Note: the PDK is modified. The flow below ran on IHP SG13G2 with a modified .lib file, in which the cells' delays, pin capacitances and power were randomly rescaled. The results are therefore not those of the original IHP SG13G2. The other PDK files (.lef, .gds, wire RC) are unchanged.

## config.mk

```make
export PLATFORM = ihp-sg13g2
export DESIGN_NAME = pipelined_multiplier_arbiter
export DESIGN_NICKNAME = d
export VERILOG_FILES = /design/src/rtl/pipelined_multiplier_arbiter_pkg.sv /design/src/rtl/rr_arbiter.sv /design/src/rtl/pipelined_multiplier_arbiter.sv
export SDC_FILE = /design/constraint.sdc
export NUM_CORES = 1
export LEC_CHECK = 0
export ABC_AREA = 1
export BUFFER_PORTS_ARGS = -buffer_cell sg13g2_buf_2
export CORE_ASPECT_RATIO = 2
export CORE_MARGIN = 20
export CORE_UTILIZATION = 45
export DETAILED_ROUTE_END_ITERATION = 8
export LIB_FILES = /design/modified/sg13g2_stdcell_typ_1p20V_25C.lib
export PLACE_DENSITY = 0.86
export SYNTH_ARGS = -nofsm -noshare
export SYNTH_HDL_FRONTEND = slang
export SYNTH_SLANG_ARGS = --single-unit
```

## constraint.sdc

```tcl
create_clock -name clk_i -period 1.55 [get_ports clk_i]
set_input_delay 0 -clock clk_i [delete_from_list [all_inputs] [get_ports clk_i]]
set_output_delay 0 -clock clk_i [all_outputs]
set_load 0.005 [all_outputs]
```

## src/rtl/pipelined_multiplier_arbiter_pkg.sv

```systemverilog
// Shared types for the pipelined multiplier arbiter: tag-pipeline entries, output-register
// entries and the tag-width helper.
package pipelined_multiplier_arbiter_pkg;

    // Struct fields are sized for the widest supported configuration; users slice what they need.
    localparam int unsigned TAG_MAX_W     = 8;
    localparam int unsigned PRODUCT_MAX_W = 128;

    function automatic int unsigned tag_w(input int unsigned requesters);
        return (requesters > 1) ? $clog2(requesters) : 1;
    endfunction

    typedef struct packed {
        logic                 valid;
        logic [TAG_MAX_W-1:0] tag;
    } tag_entry_t;

    typedef struct packed {
        logic                     valid;
        logic [TAG_MAX_W-1:0]     tag;
        logic [PRODUCT_MAX_W-1:0] product;
    } out_entry_t;

endpackage

```

## src/rtl/rr_arbiter.sv

```systemverilog
// Combinational round-robin arbiter: grants the first requester at or above ptr, wrapping.
module rr_arbiter
    import pipelined_multiplier_arbiter_pkg::*;
#(
    parameter int unsigned REQUESTERS = 4,
    localparam int unsigned TAG_W = tag_w(REQUESTERS)
) (
    input  logic [REQUESTERS-1:0] req,
    input  logic [TAG_W-1:0]      ptr,
    input  logic                  enable,
    output logic [REQUESTERS-1:0] grant,
    output logic [TAG_W-1:0]      grant_idx,
    output logic                  any_grant
);

    logic [TAG_W-1:0] idx;

    always_comb begin
        grant     = '0;
        grant_idx = '0;
        any_grant = 1'b0;
        idx       = '0;
        for (int unsigned k = 0; k < REQUESTERS; k++) begin
            idx = TAG_W'((32'(ptr) + k) % REQUESTERS);
            if (enable && !any_grant && req[idx]) begin
                grant[idx] = 1'b1;
                grant_idx  = idx;
                any_grant  = 1'b1;
            end
        end
    end

endmodule

```

## src/rtl/pipelined_multiplier_arbiter.sv

```systemverilog
// Round-robin front end sharing one pipelined multiplier between several clients; requester
// tags travel alongside the operands and products return through a one-entry output register.
module pipelined_multiplier_arbiter
    import pipelined_multiplier_arbiter_pkg::*;
#(
    parameter int unsigned DATA_WIDTH     = 32,
    parameter int unsigned PIPELINE_DEPTH = 8,
    parameter int unsigned REQUESTERS     = 4
) (
    input  logic                                   clk_i,
    input  logic                                   rst_i,
    input  logic [REQUESTERS-1:0]                  req_valid_i,
    output logic [REQUESTERS-1:0]                  req_ready_o,
    input  logic [REQUESTERS-1:0][DATA_WIDTH-1:0]  req_multiplicand_i,
    input  logic [REQUESTERS-1:0][DATA_WIDTH-1:0]  req_multiplier_i,
    output logic [REQUESTERS-1:0]                  rsp_valid_o,
    input  logic [REQUESTERS-1:0]                  rsp_ready_i,
    output logic [2*DATA_WIDTH-1:0]                rsp_product_o,
    output logic [DATA_WIDTH-1:0]                  mul_multiplicand_o,
    output logic [DATA_WIDTH-1:0]                  mul_multiplier_o,
    output logic                                   mul_valid_o,
    output logic                                   mul_clk_en_o,
    input  logic [2*DATA_WIDTH-1:0]                mul_product_i,
    input  logic                                   mul_valid_i
);

    localparam int unsigned TAG_W = tag_w(REQUESTERS);
    localparam int unsigned LAT   = PIPELINE_DEPTH - 1;

    tag_entry_t       tag_pipe_q [LAT];
    tag_entry_t       head;
    out_entry_t       out_q, out_d;
    logic [TAG_W-1:0] ptr_q, ptr_d;
    logic [TAG_W-1:0] out_tag, grant_idx;
    logic [REQUESTERS-1:0] grant;
    logic             any_grant;
    logic             accept, stall;
    logic             unused_bits;

    assign head    = tag_pipe_q[LAT-1];
    assign out_tag = out_q.tag[TAG_W-1:0];

    // Only freeze the multiplier when its finished result has nowhere to go.
    assign accept       = out_q.valid & rsp_ready_i[out_tag];
    assign stall        = ~rst_i & mul_valid_i & out_q.valid & ~accept;
    assign mul_clk_en_o = ~stall;

    rr_arbiter #(
        .REQUESTERS (REQUESTERS)
    ) u_rr_arbiter (
        .req       (req_valid_i),
        .ptr       (ptr_q),
        .enable    (~stall & ~rst_i),
        .grant     (grant),
        .grant_idx (grant_idx),
        .any_grant (any_grant)
    );

    assign req_ready_o        = grant;
    assign mul_valid_o        = any_grant;
    assign mul_multiplicand_o = any_grant ? req_multiplicand_i[grant_idx] : '0;
    assign mul_multiplier_o   = any_grant ? req_multiplier_i[grant_idx] : '0;

    always_comb begin
        ptr_d = ptr_q;
        if (any_grant) begin
            ptr_d = (grant_idx == TAG_W'(REQUESTERS - 1)) ? '0 : grant_idx + 1'b1;
        end
    end

    // A new product may enter in the same cycle the previous one is accepted.
    always_comb begin
        out_d = out_q;
        if (mul_valid_i && !stall) begin
            out_d.valid   = 1'b1;
            out_d.tag     = head.tag;
            out_d.product = PRODUCT_MAX_W'(mul_product_i);
        end else if (accept) begin
            out_d.valid = 1'b0;
        end
    end

    always_ff @(posedge clk_i) begin
        if (rst_i) begin
            ptr_q <= '0;
            out_q <= '0;
            for (int i = 0; i < LAT; i++) begin
                tag_pipe_q[i] <= '0;
            end
        end else begin
            ptr_q <= ptr_d;
            out_q <= out_d;
            if (mul_clk_en_o) begin
                tag_pipe_q[0].valid <= mul_valid_o;
                tag_pipe_q[0].tag   <= TAG_MAX_W'(grant_idx);
                for (int i = 1; i < LAT; i++) begin
                    tag_pipe_q[i] <= tag_pipe_q[i-1];
                end
            end
        end
    end

    assign rsp_valid_o   = out_q.valid ? (REQUESTERS'(1) << out_tag) : '0;
    assign rsp_product_o = out_q.product[2*DATA_WIDTH-1:0];

    assign unused_bits = ^{out_q.tag, out_q.product, head};

endmodule

```

## ihp-sg13g2_excerpts/config.mk

```make
# Some lines of ihp-sg13g2/config.mk
# A value set with ?= is a default, which the design's own settings replace.
export DONT_USE_CELLS += \
sg13g2_lgcp_1 \
sg13g2_sighold \
sg13g2_slgcp_1 \
sg13g2_dfrbp_2
export CORE_MARGIN ?= 17.5
export PLACE_DENSITY ?= 0.65
export MIN_ROUTING_LAYER    ?= Metal2
export MAX_ROUTING_LAYER    ?= Metal5
```

## ihp-sg13g2_excerpts/tech.lef

```lef
# Some lines of ihp-sg13g2/lef/sg13g2_tech.lef
LAYER Metal1
  TYPE ROUTING ;
  DIRECTION HORIZONTAL ;
  PITCH 0.42 ;
  WIDTH 0.16 ;
END Metal1
LAYER Metal2
  TYPE ROUTING ;
  DIRECTION VERTICAL ;
  PITCH 0.48 ;
  WIDTH 0.20 ;
END Metal2
LAYER Metal3
  TYPE ROUTING ;
  DIRECTION HORIZONTAL ;
  PITCH 0.42 ;
  WIDTH 0.20 ;
END Metal3
LAYER Metal4
  TYPE ROUTING ;
  DIRECTION VERTICAL ;
  PITCH 0.48 ;
  WIDTH 0.20 ;
END Metal4
LAYER Metal5
  TYPE ROUTING ;
  DIRECTION HORIZONTAL ;
  PITCH 0.42 ;
  WIDTH 0.20 ;
END Metal5
# Some lines of ihp-sg13g2/lef/sg13g2_stdcell.lef
SITE CoreSite
  CLASS CORE ;
  SIZE 0.48 BY 3.78 ;
END CoreSite
```

## ihp-sg13g2_excerpts/setRC.tcl

```tcl
# Some lines of ihp-sg13g2/setRC.tcl
# Resistance in kohm and capacitance in pF, per um of wire. Final timing uses extracted values instead.
set_layer_rc -layer Metal2 -resistance 2.53519E-03 -capacitance 1.69121E-04
set_layer_rc -layer Metal3 -resistance 1.54329E-03 -capacitance 1.82832E-04
set_layer_rc -layer Metal4 -resistance 6.31424E-04 -capacitance 1.66454E-04
set_layer_rc -layer Metal5 -resistance 6.84051E-04 -capacitance 8.57431E-05
set_wire_rc -signal -resistance 2.07259E-03 -capacitance 1.73072E-04
set_wire_rc -clock -resistance 2.48603E-03 -capacitance 1.44812E-04
```

## ihp-sg13g2_excerpts/modified/cells.lib

```liberty
/* modified .lib: these are not the original PDK's values */
/* An excerpt, not the whole library; the values are the modified ones that the flow read. It holds,
   for a selection of cell families, the type with the most instances after synthesis (run 1). It
   also covers part of the worst setup path after synthesis (run 1). Some of that path's arcs have
   their delay table, with only the index points near the path's slews and loads. The other tables
   are samples, cut to their first index points. Everything else is left out. */
/* /design/modified/sg13g2_stdcell_typ_1p20V_25C.lib (modified) */
library (sg13g2_stdcell_typ_1p20V_25C) {
  delay_model : table_lookup;
  capacitive_load_unit (1,pf);
  leakage_power_unit : "1pW";
  time_unit : "1ns";
  voltage_unit : "1V";
  nom_voltage : 1.2;
  power_lut_template (POWER_7x7ds1) {
    variable_1 : input_transition_time;
    variable_2 : total_output_net_capacitance;
  }
  lu_table_template (TIMING_DELAY_7x7ds1) {
    variable_1 : input_net_transition;
    variable_2 : total_output_net_capacitance;
  }
  power_lut_template (passive_POWER_7x1ds1) {
    variable_1 : input_transition_time;
  }
  cell (sg13g2_a21oi_1) {
    area : 9.072;
    cell_leakage_power : 62.9624;
    pin (Y) {
      direction : "output";
      function : "!((A1*A2)+B1)";
      internal_power () {
        related_pin : "B1";
        rise_power (POWER_7x7ds1) {
          index_1 ("0.0186, 0.0966, 0.174");
          index_2 ("0.001, 0.0234, 0.039");
          values ( \
            "0.00216068, 0.00259179, 0.00255202", \
            "0.00210341, 0.00235201, 0.00239829", \
            "0.00225179, 0.00227825, 0.00233558" \
          );
        }
      }
    }
    pin (A1) {
      direction : "input";
      capacitance : 0.00271253;
      rise_capacitance : 0.00268733;
      fall_capacitance : 0.00273773;
    }
    pin (A2) {
      direction : "input";
      capacitance : 0.00274454;
      rise_capacitance : 0.00278624;
      fall_capacitance : 0.00270284;
    }
    pin (B1) {
      direction : "input";
      capacitance : 0.00259046;
      rise_capacitance : 0.00265392;
      fall_capacitance : 0.00252701;
    }
  }
  cell (sg13g2_a21oi_2) {
    area : 14.5152;
    pin (Y) {
      direction : "output";
      function : "!((A1*A2)+B1)";
      timing () {
        related_pin : "A1";
        timing_sense : negative_unate;
        timing_type : combinational;
        cell_fall (TIMING_DELAY_7x7ds1) {
          index_1 ("0.0966, 0.174");
          index_2 ("0.001, 0.0468");
          values ( \
            "0.0548026, 0.151068", \
            "0.0693722, 0.182741" \
          );
        }
      }
    }
    pin (A1) {
      direction : "input";
      capacitance : 0.00523174;
      rise_capacitance : 0.0051823;
      fall_capacitance : 0.00528116;
    }
    pin (A2) {
      direction : "input";
      capacitance : 0.00547225;
      rise_capacitance : 0.00555422;
      fall_capacitance : 0.00539028;
    }
    pin (B1) {
      direction : "input";
      capacitance : 0.0050761;
      rise_capacitance : 0.00520348;
      fall_capacitance : 0.0049487;
    }
  }
  cell (sg13g2_buf_1) {
    area : 7.2576;
    cell_leakage_power : 60.6744;
    pin (X) {
      direction : "output";
      function : "A";
    }
    pin (A) {
      direction : "input";
      capacitance : 0.00230866;
      rise_capacitance : 0.00233858;
      fall_capacitance : 0.00227873;
    }
  }
  cell (sg13g2_buf_8) {
    area : 23.5872;
    pin (X) {
      direction : "output";
      function : "A";
      timing () {
        related_pin : "A";
        timing_sense : positive_unate;
        timing_type : combinational;
        cell_fall (TIMING_DELAY_7x7ds1) {
          index_1 ("0.0186, 0.0966, 0.174");
          index_2 ("0.001, 0.1872");
          values ( \
            "0.0731273, 0.149157", \
            "0.11623, 0.193663", \
            "0.144927, 0.224871" \
          );
        }
      }
    }
    pin (A) {
      direction : "input";
      capacitance : 0.0087371;
      rise_capacitance : 0.00888303;
      fall_capacitance : 0.00859117;
    }
  }
  cell (sg13g2_dfrbpq_1) {
    area : 48.9888;
    cell_leakage_power : 224.627;
    pin (Q) {
      direction : "output";
      function : "IQ";
      timing () {
        related_pin : "CLK";
        timing_sense : non_unate;
        timing_type : rising_edge;
        cell_rise (TIMING_DELAY_7x7ds1) {
          index_1 ("0.0186, 0.0966, 0.174");
          index_2 ("0.001, 0.0234, 0.039");
          values ( \
            "0.15006, 0.212694, 0.254277", \
            "0.186128, 0.249314, 0.291009", \
            "0.21077, 0.27384, 0.315524" \
          );
        }
      }
    }
    pin (CLK) {
      direction : "input";
      capacitance : 0.00216035;
      rise_capacitance : 0.00231609;
      fall_capacitance : 0.00197865;
      internal_power () {
        rise_power (passive_POWER_7x1ds1) {
          index_1 ("0.0186, 0.0966");
          values ( \
            "0.0079537, 0.00767556" \
          );
        }
      }
    }
    pin (D) {
      direction : "input";
      capacitance : 0.0011073;
      rise_capacitance : 0.00109943;
      fall_capacitance : 0.00111518;
    }
    pin (RESET_B) {
      direction : "input";
      capacitance : 0.00396759;
      rise_capacitance : 0.00397534;
      fall_capacitance : 0.00396114;
    }
    ff (IQ,IQN) {
      clear : "RESET_B'";
      clocked_on : "CLK";
      next_state : "D";
    }
  }
  cell (sg13g2_inv_1) {
    area : 5.4432;
    cell_leakage_power : 25.2013;
    pin (Y) {
      direction : "output";
      function : "!(A)";
    }
    pin (A) {
      direction : "input";
      capacitance : 0.00220794;
      rise_capacitance : 0.00224778;
      fall_capacitance : 0.0021681;
    }
  }
  cell (sg13g2_inv_4) {
    area : 10.8864;
    pin (Y) {
      direction : "output";
      function : "!(A)";
      timing () {
        related_pin : "A";
        timing_sense : negative_unate;
        timing_type : combinational;
        cell_rise (TIMING_DELAY_7x7ds1) {
          index_1 ("0.0186, 0.0966");
          index_2 ("0.001, 0.0936");
          values ( \
            "0.0235611, 0.119018", \
            "0.0438031, 0.178822" \
          );
        }
      }
    }
    pin (A) {
      direction : "input";
      capacitance : 0.00864025;
      rise_capacitance : 0.00879517;
      fall_capacitance : 0.00848525;
    }
  }
  cell (sg13g2_nand2_2) {
    area : 10.8864;
    pin (Y) {
      direction : "output";
      function : "!(A*B)";
      timing () {
        related_pin : "A";
        timing_sense : negative_unate;
        timing_type : combinational;
        cell_fall (TIMING_DELAY_7x7ds1) {
          index_1 ("0.0186, 0.0966");
          index_2 ("0.001, 0.0468");
          values ( \
            "0.0374746, 0.173457", \
            "0.0656967, 0.229345" \
          );
        }
      }
    }
    pin (A) {
      direction : "input";
      capacitance : 0.00391413;
      rise_capacitance : 0.00397895;
      fall_capacitance : 0.00384932;
    }
    pin (B) {
      direction : "input";
      capacitance : 0.00399919;
      rise_capacitance : 0.00416662;
      fall_capacitance : 0.00383176;
    }
  }
  cell (sg13g2_nand2b_2) {
    area : 14.5152;
    cell_leakage_power : 74.8548;
    pin (Y) {
      direction : "output";
      function : "!(!A_N*B)";
      internal_power () {
        related_pin : "B";
        rise_power (POWER_7x7ds1) {
          index_1 ("0.0186, 0.0966, 0.174");
          index_2 ("0.001, 0.0468");
          values ( \
            "0.002149, 0.00289518", \
            "0.00204907, 0.00256959", \
            "0.00230833, 0.0024371" \
          );
        }
      }
    }
    pin (A_N) {
      direction : "input";
      capacitance : 0.00153978;
      rise_capacitance : 0.00156246;
      fall_capacitance : 0.0015171;
    }
    pin (B) {
      direction : "input";
      capacitance : 0.00393096;
      rise_capacitance : 0.00399587;
      fall_capacitance : 0.00386606;
    }
  }
  cell (sg13g2_nor2_1) {
    area : 7.2576;
    cell_leakage_power : 31.5109;
    pin (Y) {
      direction : "output";
      function : "!(A+B)";
    }
    pin (A) {
      direction : "input";
      capacitance : 0.00231092;
      rise_capacitance : 0.00228926;
      fall_capacitance : 0.00233258;
    }
    pin (B) {
      direction : "input";
      capacitance : 0.00221849;
      rise_capacitance : 0.00227451;
      fall_capacitance : 0.00216246;
    }
  }
  cell (sg13g2_nor2_2) {
    area : 10.8864;
    pin (Y) {
      direction : "output";
      function : "!(A+B)";
      timing () {
        related_pin : "B";
        timing_sense : negative_unate;
        timing_type : combinational;
        cell_rise (TIMING_DELAY_7x7ds1) {
          index_1 ("0.0186, 0.0966, 0.174");
          index_2 ("0.001, 0.0234, 0.039");
          values ( \
            "0.0475232, 0.151955, 0.221812", \
            "0.0789249, 0.20386, 0.275285", \
            "0.0950834, 0.247268, 0.32501" \
          );
        }
      }
    }
    pin (A) {
      direction : "input";
      capacitance : 0.00441052;
      rise_capacitance : 0.00437578;
      fall_capacitance : 0.00444527;
    }
    pin (B) {
      direction : "input";
      capacitance : 0.00425928;
      rise_capacitance : 0.00437085;
      fall_capacitance : 0.00414771;
    }
  }
  cell (sg13g2_o21ai_1) {
    area : 9.072;
    cell_leakage_power : 60.7872;
    pin (Y) {
      direction : "output";
      function : "!((A1+A2)*B1)";
      timing () {
        related_pin : "A1";
        timing_sense : negative_unate;
        timing_type : combinational;
        cell_fall (TIMING_DELAY_7x7ds1) {
          index_1 ("0.0186, 0.0966");
          index_2 ("0.001, 0.0234");
          values ( \
            "0.0407816, 0.124418", \
            "0.0644267, 0.155368" \
          );
        }
      }
    }
    pin (A1) {
      direction : "input";
      capacitance : 0.00286582;
      rise_capacitance : 0.00294455;
      fall_capacitance : 0.00278708;
    }
    pin (A2) {
      direction : "input";
      capacitance : 0.00283951;
      rise_capacitance : 0.00299841;
      fall_capacitance : 0.00268061;
    }
    pin (B1) {
      direction : "input";
      capacitance : 0.00272819;
      rise_capacitance : 0.00280468;
      fall_capacitance : 0.00265169;
    }
  }
  cell (sg13g2_tiehi) {
    area : 7.2576;
    cell_leakage_power : 40.0656;
    pin (L_HI) {
      direction : "output";
      function : "1";
    }
  }
}
```

(results with the modified .lib)
Word-level counts from Yosys, hierarchy flattened

Memories as Yosys holds them, arrays and structs flattened. A register that Yosys moved wholly into a read port is not among the register bits.
Index checks and enable logic that the tools add are counted.

Mux-type cells: 53
$mul: 0
Bitwise logic cells: 19
Shift-type cells: 1
$lt $le $gt $ge: 10
Reduce and logical (&&, ||, !) cells: 17
Add/subtract/negate cells: 4
Equal/unequal tests: 1
Divide/modulo/power cells: 0

Operator list:

| operator            | count |
|---|---|
| $bmux 32 s2         | 2 |
| $mux 32             | 4 |
| $mux 9              | 6 |
| $mux 1              | 21 |
| $mux 4              | 5 |
| $lt 2x3->1 const B  | 6 |
| $logic_and 1x1->1   | 12 |
| $or 4x4->4          | 3 |
| $bmux 1 s2          | 5 |
| $mux 2              | 5 |
| $demux 1 s2         | 4 |
| $ge 2x1->1 const B  | 4 |
| $mux 8              | 1 |
| $or 1x1->1          | 8 |
| $and 1x1->1         | 5 |
| $add 2x1->2 const B | 2 |
| $add 2x2->2 const B | 2 |
| $logic_not 1->1     | 4 |
| $shl 1x2->4 const A | 1 |
| $not 1->1           | 3 |
| $eq 2x2->1 const B  | 1 |
| $reduce_bool 2->1   | 1 |

Latch bits: 0
Bits in read-only memories: 0
Logic and storage cells: 109
Memories kept: 1
RAM bits: 63
Register bits: 67

Memory list:

| name       | words | width | read ports | clocked after memory_dff | wr ports | line                               | RTL |
|---|---|---|---|---|---|---|---|
| tag_pipe_q | 7     | 9     | 7          | 1                        | 7        | pipelined_multiplier_arbiter.sv:30 | `tag_entry_t tag_pipe_q [LAT];` |

Logic depth before layout (Yosys ltp)

Gate-level depths: netlist (run 1).

Word-level depth: 24
Depth in mapped cells: 19
Depth with buffers taken out: 15

By module

From an unflattened synthesis (run 1), not the netlist that was laid out.

Cell total of the unflattened synthesis: 1026
Area total of the unflattened synthesis: 12219.9 um^2

By module, submodules not included:

| module                       | area each (um^2) | instances | cells each |
|---|---|---|---|
| pipelined_multiplier_arbiter | 11610.3          | 1         | 957 |
| rr_arbiter                   | 609.6            | 1         | 69 |

Worst setup path after synthesis (run 1)

OpenSTA, ideal clock, no wires.

Path kind: flip-flop to output port
Start point: register ptr_q[1]
End point: output port mul_multiplicand_o[10]
Data arrival time: 1.604 ns
Required time: 1.550 ns
Path slack: -0.054 ns
Path buffers: 4
Stages on the path, launching flop included: 17
Cells stage by stage: dfrbpq_1 > buf_16 > inv_8 > nand2_2 > nand2_2 > inv_4 > o21ai_1 > inv_4 > nand4_1 > nor2_2 > a21oi_2 > buf_8 > buf_16 > buf_16 > a21oi_2 > nand2_2 > a21oi_2

Word-level cells in the longest chain between the ends: 19
Elaborated cells on any way between the ends: 32

RTL lines:

| what                            | line                               | RTL |
|---|---|---|
| start, declared                 | pipelined_multiplier_arbiter.sv:33 | `logic [TAG_W-1:0] ptr_q, ptr_d;` |
| start signal, assigned          | pipelined_multiplier_arbiter.sv:91 | `ptr_q <= ptr_d;` |
| $bmux 1 s2                      | rr_arbiter.sv:25                   | `if (enable && !any_grant && req[idx]) begin` |
| $mux 1 (not written as such)    | rr_arbiter.sv:25                   |  |
| $logic_and 1x1->1               | rr_arbiter.sv:25                   |  |
| $mux 1                          | rr_arbiter.sv:25                   |  |
| $logic_not 1->1                 | rr_arbiter.sv:25                   |  |
| $logic_and 1x1->1 (2 in series) | rr_arbiter.sv:25                   |  |
| $mux 1                          | rr_arbiter.sv:25                   |  |
| $logic_not 1->1                 | rr_arbiter.sv:25                   |  |
| $logic_and 1x1->1 (2 in series) | rr_arbiter.sv:25                   |  |
| $mux 1                          | rr_arbiter.sv:25                   |  |
| $logic_not 1->1                 | rr_arbiter.sv:25                   |  |
| $logic_and 1x1->1 (2 in series) | rr_arbiter.sv:25                   |  |
| $mux 2                          | rr_arbiter.sv:25                   |  |
| $bmux 32 s2                     | pipelined_multiplier_arbiter.sv:61 | `assign mul_multiplicand_o = any_grant ? req_multiplicand_i[grant_idx] : '0;` |
| $mux 32 (not written as such)   | pipelined_multiplier_arbiter.sv:61 |  |
| $mux 32 *                       | pipelined_multiplier_arbiter.sv:61 |  |
| end, declared                   | pipelined_multiplier_arbiter.sv:19 | `output logic [DATA_WIDTH-1:0] mul_multiplicand_o,` |

Mark *: on every way between the ends. The rest lies on a longest branch, timed or not. The select of a mux whose other input is x is not followed.

Final worst setup path (run 1)

Start point: register ptr_q[0]
End point: output port mul_multiplicand_o[2]

Same word-level chain as after synthesis.

Cells and area after synthesis (run 1), for the excerpt's cell types

Cells by type:

| cell                          | count | area (um^2) |
|---|---|---|
| inv_1                         | 219   | 1192.1 |
| a21oi_1                       | 150   | 1360.8 |
| a21oi_2                       | 119   | 1727.3 |
| o21ai_1                       | 98    | 889.1 |
| nand2b_2                      | 90    | 1306.4 |
| dfrbpq_1                      | 83    | 4066.1 |
| nand2_2                       | 82    | 892.7 |
| buf_1                         | 78    | 566.1 |
| buf_8                         | 12    | 283.0 |
| nor2_1                        | 11    | 79.8 |
| inv_4                         | 4     | 43.5 |
| nor2_2                        | 3     | 32.7 |
| tiehi                         | 1     | 7.3 |
| types not in the excerpt (12) | 190   | 2483.9 |
| total                         | 1140  | 14930.7 |

Slew, load and delay along the worst setup path after synthesis (run 1)

OpenSTA, ideal clock, no wires.

Path kind: flip-flop to output port
Clock arrival at the launching flip-flop: 0.0000 ns

Arcs:

| cell     | timing arc | transitions  | input transition (ns) | load (pF) | arc delay (ns) | arrival at the output (ns) |
|---|---|---|---|---|---|---|
| dfrbpq_1 | CLK -> Q   | rise -> rise | 0.0000                | 0.0177    | 0.1880         | 0.1880 |
| buf_16   | A -> X     | rise -> rise | 0.0779                | 0.0350    | 0.1061         | 0.2941 |
| inv_8    | A -> Y     | rise -> fall | 0.0294                | 0.0157    | 0.0322         | 0.3263 |
| nand2_2  | A -> Y     | fall -> rise | 0.0202                | 0.0085    | 0.0429         | 0.3692 |
| nand2_2  | A -> Y     | rise -> fall | 0.0540                | 0.0160    | 0.0991         | 0.4683 |
| inv_4    | A -> Y     | fall -> rise | 0.0868                | 0.0154    | 0.0615         | 0.5298 |
| o21ai_1  | A1 -> Y    | rise -> fall | 0.0496                | 0.0113    | 0.0899         | 0.6197 |
| inv_4    | A -> Y     | fall -> rise | 0.0761                | 0.0109    | 0.0519         | 0.6715 |
| nand4_1  | C -> Y     | rise -> fall | 0.0410                | 0.0062    | 0.1728         | 0.8443 |
| nor2_2   | B -> Y     | fall -> rise | 0.1492                | 0.0152    | 0.1808         | 1.0251 |
| a21oi_2  | A1 -> Y    | rise -> fall | 0.1532                | 0.0086    | 0.0835         | 1.1086 |
| buf_8    | A -> X     | fall -> fall | 0.0574                | 0.0280    | 0.1056         | 1.2142 |
| buf_16   | A -> X     | fall -> fall | 0.0316                | 0.1710    | 0.1156         | 1.3298 |
| buf_16   | A -> X     | fall -> fall | 0.0554                | 0.0528    | 0.1043         | 1.4341 |
| a21oi_2  | A1 -> Y    | fall -> rise | 0.0313                | 0.0040    | 0.0478         | 1.4820 |
| nand2_2  | A -> Y     | rise -> fall | 0.0423                | 0.0054    | 0.0599         | 1.5418 |
| a21oi_2  | A2 -> Y    | fall -> rise | 0.0447                | 0.0050    | 0.0620         | 1.6039 |

Data arrival time: 1.6039 ns
Required time: 1.5500 ns
Path slack: -0.0539 ns

(results with the modified .lib)
==> out/results.tsv, run 1 <==
metric	value	unit
grt_pass1_vias	10400	
vdd_drop_max	9790	uV
syn_area	14900	um^2
crit_arrival	2.44	ns
switching_power	5.69	mW
total_power	13.3	mW
worst_pin_slew	0.336	ns
worst_ep_required_time	1.55	ns
finalHoldViolCount	0	
place_ws	-0.546	ns
core	32600	um^2
rsz0062_at_grt	true	
metal2Wirelength	26900	um
cts_buffer_depth	3	
hpwl	39900	um
route.detailed.drc	0	
htree_levels	4	
power.leakage	515	nW
die_area	50200	um^2
clk_latency	0.34	ns
cts_buffers	25	
pwr-share-clk	14.1	%
rows	67	
grt_pass1_wl	81300	um
fp.dieH	298	um
reg2reg_depth	19	
path_clk_slew	0.03	ns
startpoint_type	flop	
syn_to_final_growth	62.2	%
p_per_area	551	nW/um^2
startpoint	ptr_q[0]	
die_width	169	um
num_vias	11400	
hp-class	primary input to flop	
hold_path_depth	6	
p_comb_share	68.4	%
drt_iter0_drc	1224	
final-max-slew-violation-count	0	
grt_antenna_before_repair	0	
layout-drive-gt1-share	55.7	%
fin_cells	1884	
fin_area	24200	um^2
swShare	42.6	%
layout_setup_ws	-0.886	ns
place_area	19600	um^2
place_congestion	0.699	
grt_max_degree	9	
violations	setup timing	
clockRootBuffer	buf_8	
maxCapViolCount	0	
crit_type	flop to output port	
yosysSeqAreaShare	27.2	%
tritoncts	built	
diodes	0	
syn_area_per_cell	13.1	um^2
synth_top_area_share	27.2	%
cts.sinks	83	
nWellTaps	0	
routed-wl-metal4	7870	um
fin_nets	2213	
worstReg2RegStart	ptr_q[0]	
ys_seq_elements	83	
initial_core_util	45.8	%
max_freq	411	MHz
vias_per_cell	6.04	
layout_worst_path_cycle_share	157	%
route.metal3.wl	28600	um
grt_overflow	0	
syn_inst	1140	
fin_crit	2.44	ns
dr.pass1.iters	5	
status	finished, violations left	
worst-path-max-fanout	8	
drv_fanout	0	
ant_nets	0	
seq_power_share	17.5	%
fin_hold_ws	0.0811	ns
grtUsageTotal	14.6	%
portBuffers	468	
intPower	7.65	mW
fill_cells	1131	
synth_cell_types	25	
wirelength	63500	um
io_pins	469	
crit_path_end_kind	output port	
drt-wirelength-per-cell	33.7	um
max-slew-margin-rel	86.6	%
dp.cells	1731	
skew	0.00915	ns
hold_start	mul_valid_i	
setup_violations	73	
synth_area_leaders	dfrbpq_1, a21oi_2, a21oi_1	
yosys.area.top_type	dfrbpq_1	
yosysWarnings	1	
[per-stage QoR]
| step | utilization (%) | setup TNS (ns) |
|---|---|---|
| after CTS | 70.1 | -43.28 |
| after floorplan | - | -1.42 |
| final | 74.3 | -54.83 |
| after detailed placement | 60.2 | -26.67 |
| after global placement | 60.2 | -16.36 |
| after global routing | 74.3 | -67.40 |
[final timing paths]
path	slack, ns	end
worst max-delay path	-0.89	mul_multiplicand_o[2]
worst min-delay path	0.08	out_q[136]
worst max register to register	-0.42	ptr_q[1]
worst min register to register	0.28	tag_pipe_q[1][1]
[area by class of cell]
type | instances | area (um^2) | area share, %
Clock buffer | 28 | 786 | 3.24
Clock inverter | 1 | 5.44 | 0.0225
Inverter | 228 | 1310 | 5.40
Multi-Input combinational cell | 684 | 7820 | 32.3
Sequential cell | 83 | 4070 | 16.8
Tie cell | 83 | 602 | 2.49
Timing Repair Buffer | 777 | 9620 | 39.7
[what timing repair did]
item                       CTS  global route
setup endpoints to repair  103           135
setup buffers               48            24
pin swaps                   51            46
hold buffers                65             0
resized for setup          123           164
hold endpoints to repair    65             0
[synth_stat cells (all sizes together)]
library cell and instances:
nand2b 130, a221oi 1, a21o 1, buf 144, dfrbpq 83, a21oi 269
tiehi 1, nand2 158, o21ai 98, nand3 6, inv 228, nor2 14
nand4 4, nor3 3
[cells in the final DEF (no fill, tap or decap), drive strengths merged]
cell type / Yosys / final
nor2: 14 / 14
dfrbpq: 83 / 83
tiehi: 1 / 83
o21ai: 98 / 98
inv: 228 / 229
nand2: 158 / 158
nand2b: 130 / 130
nand3: 6 / 6
nor3: 3 / 3
nand4: 4 / 4
a21o: 1 / 1
a21oi: 269 / 269
a221oi: 1 / 1
buf: 144 / 740
dlygate4sd3: 0 / 65
[power by group through the flow]
stage               combinational, mW  clock, mW  sequential (mW)
floorplan                        4.54          0             2.31
global placement                 5.87          0             2.33
detailed placement               6.06          0             2.34
CTS                              7.43       1.83             2.32
global route                     9.59       1.98             2.35
finish                           9.12       1.88             2.34
[state kept, by name, indices dropped and copies added, names as in the netlist]
register	flops
out_q	3
ptr_q	2
rsp_product_o	64
tag_pipe_q	14
[routing by layer]
layer	part of all wire [%]	global-route usage (%)	up-vias
Metal1	-	-	4958
Metal2	42	34.1	5306
Metal3	45	23.9	1091
Metal4	12	1.80	32
Metal5	0.25	0	-
[logic make-up (layout without fill, tap and decap cells)]
family | count (synthesis) | in the layout | synth area share [%]
buf+inv | 372 | 1034 | 23.5
other cells | 1 | 83 | 0.0486
flops | 83 | 83 | 27.2
simple gates | 315 | 315 | 22.4
compound gates | 369 | 369 | 26.8
[worst max-delay path, stage by stage (launching register included)]
cell	delay (ns)
dfrbpq_2	0.22
inv_4	0.08
nand2_2	0.08
nand2_2	0.10
inv_4	0.06
nand2_2	0.04
o21ai_1	0.11
o21ai_1	0.15
nand4_1	0.18
buf_1	0.14
o21ai_1	0.14
buf_8	0.16
buf_16	0.10
buf_16	0.09
buf_16	0.08
nand2b_1	0.10
nand2_1	0.10
a21oi_1	0.07
buf_2	0.10
(Power assumes the default switching activity.)
==> run 2, diff against run 1 <==
--- a/config.mk
+++ b/config.mk
@@ -9,10 +9,10 @@
 export BUFFER_PORTS_ARGS = -buffer_cell sg13g2_buf_2
 export CORE_ASPECT_RATIO = 2
 export CORE_MARGIN = 20
-export CORE_UTILIZATION = 45
+export CORE_UTILIZATION = 53
 export DETAILED_ROUTE_END_ITERATION = 8
 export LIB_FILES = /design/modified/sg13g2_stdcell_typ_1p20V_25C.lib
-export PLACE_DENSITY = 0.86
+export PLACE_DENSITY = 0.95
 export SYNTH_ARGS = -nofsm -noshare
 export SYNTH_HDL_FRONTEND = slang
 export SYNTH_SLANG_ARGS = --single-unit
==> constraint.sdc (replaced) <==
create_clock -name clk_i -period 3.02 [get_ports clk_i]
set_input_delay 0 -clock clk_i [delete_from_list [all_inputs] [get_ports clk_i]]
set_output_delay 0 -clock clk_i [all_outputs]
set_load 0.005 [all_outputs]
(results with the modified .lib)
==> run 2 against run 1 <==
Compared with the run above:
- the run now ends clean
- combinational power decreased by 69%
- worst setup slack improved by 1.1 ns
- worst hold slack got worse by 0.035 ns
- die area decreased by 12%
- clock-buffer cell count unchanged
- via count decreased by 12%
- clock skew decreased by 0.0024 ns
- final area decreased by 16%
- cell count decreased by 6.8%
- routed wire length decreased by 17%
- critical path depth decreased by 1
- largest power group unchanged
==> out/results.tsv, run 2 (synthesis gave the netlist of run 1 again) <==
metric	value	unit
metal2Wirelength	22000	um
clk_latency	0.34	ns
ant_nets	0	
grt_pass1_vias	9684	
status	completed	
rows	62	
power.leakage	413	nW
vias_per_cell	5.70	
tritoncts	built	
diodes	0	
wirelength	52800	um
max-slew-margin-rel	87.8	%
skew	0.00673	ns
portBuffers	468	
die_area	44000	um^2
mostFrequentLayoutCell	buf_2	
num_vias	9999	
vdd_drop_max	3960	uV
place_congestion	0.683	
cts_buffers	25	
p_per_area	244	nW/um^2
dp.cells	1660	
routed-wl-metal4	4740	um
layout.cells.most_common_list	buf_2, inv_1, a21oi_1, a21oi_2, buf_1	
initial_core_util	54.0	%
maxCapViolCount	0	
hpwl	39500	um
route.detailed.drc	0	
layout_worst_path_cycle_share	94.2	%
fin_crit	2.84	ns
tns	0	ns
htree_levels	4	
layout-drive-gt1-share	46.2	%
crit_path_end_kind	output port	
io_pins	469	
crit_slowest_cell	nand4_1	
final-max-slew-violation-count	0	
grt_max_degree	9	
drv_fanout	0	
startpoint_type	flop	
crit_arrival	2.84	ns
fin_cells	1755	
fin_nets	2085	
nWellTaps	0	
hp-class	primary input to flop	
worstPathCellList	buf_1, inv_4, nand2_2, nand2_2, inv_4, o21ai_1, o21ai_1, nand4_1, o21ai_1, buf_2, buf_2, buf_4, buf_1, nand2b_2, nand2_2, a21oi_2, buf_2	
fin_hold_ws	0.0459	ns
drt_iter0_drc	678	
die_width	159	um
top_layer	Metal5	
drt-wirelength-per-cell	30.1	um
worst_pin_slew	0.307	ns
finalHoldViolCount	0	
worst-path-max-fanout	8	
syn_to_final_growth	35.8	%
largest_reg_flops	64	
cts.sinks	83	
path_clk_slew	0.03	ns
grtUsageTotal	15.9	%
clockRootBuffer	buf_8	
cts_buffer_depth	3	
max_freq	352	MHz
fp.dieH	277	um
dr.pass1.iters	5	
grt_overflow	0	
setup_violations	0	
worst_ep_required_time	3.02	ns
crit_family	buffers and inverters	
crit_type	flop to output port	
core	27700	um^2
grt_pass1_wl	76600	um
grt_antenna_before_repair	0	
max_stage_delay	0.31	ns
critical_path_buf_inv_count	8	
route.metal3.wl	25800	um
-- run 2: where the power goes --
group	total, mW	internal, mW	switching (mW)
registers	1.20	1.15	0.0439
logic	2.80	0.991	1.81
clock network	0.958	0.588	0.369
-- run 2: worst paths after layout --
path	startpoint	end	slack, ns	cells past startpoint
max	ptr_q[0]	mul_multiplier_o[7]	0.18	17
min	mul_valid_i	out_q[129]	0.05	4
max reg2reg	out_q[129]	rsp_product_o[24]	0.72	12
min reg2reg	tag_pipe_q[1][0]	tag_pipe_q[2][0]	0.28	2
-- run 2: per-layer routing --
metal   vias to the layer above  GRT usage, %
Metal1                     4692             -
Metal2                     4572          35.8
Metal5                        -        0.0635
Metal4                       22          2.21
Metal3                      713          26.7
-- run 2: cell type report --
cell class	count	area, um^2
Fill cell	1056	7390
Multi-Input combinational cell	684	7360
Timing Repair Buffer	649	6190
Sequential cell	83	4070
Inverter	228	1280
Clock buffer	28	786
Tie cell	83	602
-- run 2: stage by stage --
| step | setup slack, ns | instance area [um^2] | power [mW] | utilization (%) |
|---|---|---|---|---|
| final | 0.175 | 20300 | 4.96 | 73.3 |
| after global routing | -0.0446 | 20300 | 5.27 | 73.3 |
| after CTS | 0.153 | 20300 | 4.85 | 73.2 |
| after detailed placement | 0.524 | 18400 | 3.86 | 66.5 |
| after global placement | 0.660 | 18400 | 3.76 | 66.5 |
| after floorplan | 1.42 | 15500 | 3.51 | - |
-- run 2: timing repair --
item / 4_1_cts / 5_1_grt
setup buffers: 0 / 2
resized for setup: 0 / 6
hold buffers: 65 / 0
endpoints found under the setup margin: 0 / 34
hold endpoints to repair: 65 / 0
-- run 2: tightest hold or removal path: cells and delay by family --
kind | cells | cell delay (ns)
buffers and inverters | 2 | 0.13
AO/OA/AOI/OAI | 1 | 0.08
AND/OR/NAND/NOR | 1 | 0.12
==> run 3, diff against run 2 <==
--- a/config.mk
+++ b/config.mk
@@ -9,10 +9,10 @@
 export BUFFER_PORTS_ARGS = -buffer_cell sg13g2_buf_2
 export CORE_ASPECT_RATIO = 2
 export CORE_MARGIN = 20
-export CORE_UTILIZATION = 53
+export CORE_UTILIZATION = 50
 export DETAILED_ROUTE_END_ITERATION = 8
 export LIB_FILES = /design/modified/sg13g2_stdcell_typ_1p20V_25C.lib
-export PLACE_DENSITY = 0.95
+export PLACE_DENSITY = 0.9
 export SYNTH_ARGS = -nofsm -noshare
 export SYNTH_HDL_FRONTEND = slang
 export SYNTH_SLANG_ARGS = --single-unit
==> constraint.sdc (replaced) <==
create_clock -name clk_i -period 2.8 [get_ports clk_i]
set_input_delay 0 -clock clk_i [delete_from_list [all_inputs] [get_ports clk_i]]
set_output_delay 0 -clock clk_i [all_outputs]
set_load 0.005 [all_outputs]
(results with the modified .lib)
==> run 3 against run 2 <==
Compared with the run above:
- critical path type unchanged
- die area rose by 4.8%
- clock power grew 9%
- via count is 2.9% lower
- critical path depth down 1
- register-to-register slack got worse by 0.08 ns
- routed wire length down 2.6%
- non-clock buffer count grew 18
- largest cell class unchanged
- cell count increased by 1.0%
==> out/results.tsv, run 3 (synthesis gave the netlist of run 1 again) <==
metric	value	unit
status	completed	
max_freq	388	MHz
tns	0	ns
max_stage_delay	0.24	ns
switching_power	2.40	mW
layout_worst_path_cycle_share	92.0	%
place_ws	0.372	ns
cts_buffers	25	
path_clk_slew	0.03	ns
intPower	3.01	mW
place_congestion	0.669	
hp-class	primary input to flop	
fin_cells	1773	
max-slew-margin-rel	81.3	%
grt_pass1_vias	9343	
grtUsageTotal	14.5	%
drt-wirelength-per-cell	29.0	um
fin_nets	2103	
skew	0.0110	ns
tritoncts	built	
place_area	18600	um^2
syn_to_final_growth	37.3	%
fin_area	20500	um^2
ant_nets	0	
maxCapViolCount	0	
crit_slowest_cell	dfrbpq_1	
cts.sinks	83	
swShare	44.4	%
p_per_area	264	nW/um^2
die_area	46100	um^2
crit_path_end_kind	output port	
clockRootBuffer	buf_8	
worst_ep_required_time	2.80	ns
worst_pin_slew	0.468	ns
grt_pass1_wl	72900	um
startpoint_type	flop	
total_power	5.41	mW
vias_per_cell	5.48	
setup_violations	0	
crit_arrival	2.58	ns
core	29000	um^2
die_width	162	um
drv_fanout	0	
layout_setup_ws	0.225	ns
hpwl	38900	um
critical_path.most_common_cell	nand2_2	
initial_core_util	51.4	%
worstPathCellList	buf_2, nand2_2, nand2_2, inv_4, nand2_2, o21ai_1, inv_4, nand4_1, nor2_2, a21oi_2, buf_1, buf_2, a21oi_2, nand2_2, a21oi_2, buf_2	
finalHoldViolCount	0	
diodes	0	
rows	63	
p_comb_share	57.0	%
final_core_util	70.6	%
portBuffers	468	
layout-drive-gt1-share	47.1	%
wirelength	51400	um
nWellTaps	0	
mostFrequentLayoutCell	buf_2	
htree_levels	4	
power.leakage	452	nW
fp.dieH	284	um
cts_buffer_depth	3	
dp.cells	1678	
seq_power_share	23.9	%
grt_overflow	0	
final-max-slew-violation-count	0	
pwr-share-clk	19.2	%
crit_type	flop to output port	
clk_latency	0.34	ns
fin_crit	2.58	ns
dr.pass1.iters	5	
num_vias	9714	
grt_max_degree	9	
route.detailed.drc	0	
largest_reg_flops	64	
layout.cells.most_common_list	buf_2, inv_1, a21oi_1, a21oi_2, buf_1	
vdd_drop_max	5570	uV
grt_antenna_before_repair	0	
worst-path-max-fanout	8	
fin_hold_ws	0.104	ns
io_pins	469	
drt_iter0_drc	836	
-- run 3: cell count changes in the layout (fill, tap and decap cells not counted), sizes merged --
cell / change
buf: +18
-- run 3: final cells by class --
class	instances	area, um^2
clock buffers	28	786
multi-input cells	684	7360
flip-flops and latches	83	4070
fillers	1246	8530
repair buffers	667	6410
inverters	228	1280
tie cells	83	602
-- run 3: power groups by stage --
stage | registers [mW] | clock network [mW] | logic, mW
after floorplan | 1.28 | 0 | 2.50
after global placement | 1.29 | 0 | 2.83
after detailed placement | 1.29 | 0 | 2.92
after CTS | 1.29 | 1.01 | 2.99
after global routing | 1.30 | 1.09 | 3.37
final | 1.29 | 1.04 | 3.08
-- run 3: critical path, delay by kind of cell, from the launching register on --
family                 cells  cell delay (ns)
AO/OA/AOI/OAI              4             0.38
flip-flops                 1             0.24
AND/OR/NAND/NOR            6             0.77
buffers and inverters      6             0.85
-- run 3: final timing paths --
kind | start | end | slack [ns] | depth (start not counted)
setup / recovery | ptr_q[0] | mul_multiplier_o[18] | 0.22 | 16
hold / removal | rsp_ready_i[1] | out_q[136] | 0.10 | 6
setup reg to reg | out_q[128] | rsp_product_o[48] | 0.64 | 11
hold reg to reg | tag_pipe_q[2][1] | tag_pipe_q[2][1] | 0.28 | 2
-- run 3: routing by layer --
metal | global-route usage (%) | up-vias | wire (um)
Metal1 | - | 4722 | -
Metal2 | 32.3 | 4400 | 21500
Metal3 | 24.8 | 589 | 25700
Metal4 | 1.83 | 3 | 4150
Metal5 | 0 | - | 10
-- run 3: what timing repair did --
| action | 4_1_cts | 5_1_grt |
|---|---|---|
| gates cloned | 0 | 0 |
| endpoints found under the setup margin | 1 | 63 |
| endpoints found under the hold margin | 71 | 0 |
| resized for setup | 1 | 25 |
| setup buffers | 0 | 2 |
| hold buffers | 65 | 0 |
| pin swaps | 0 | 3 |
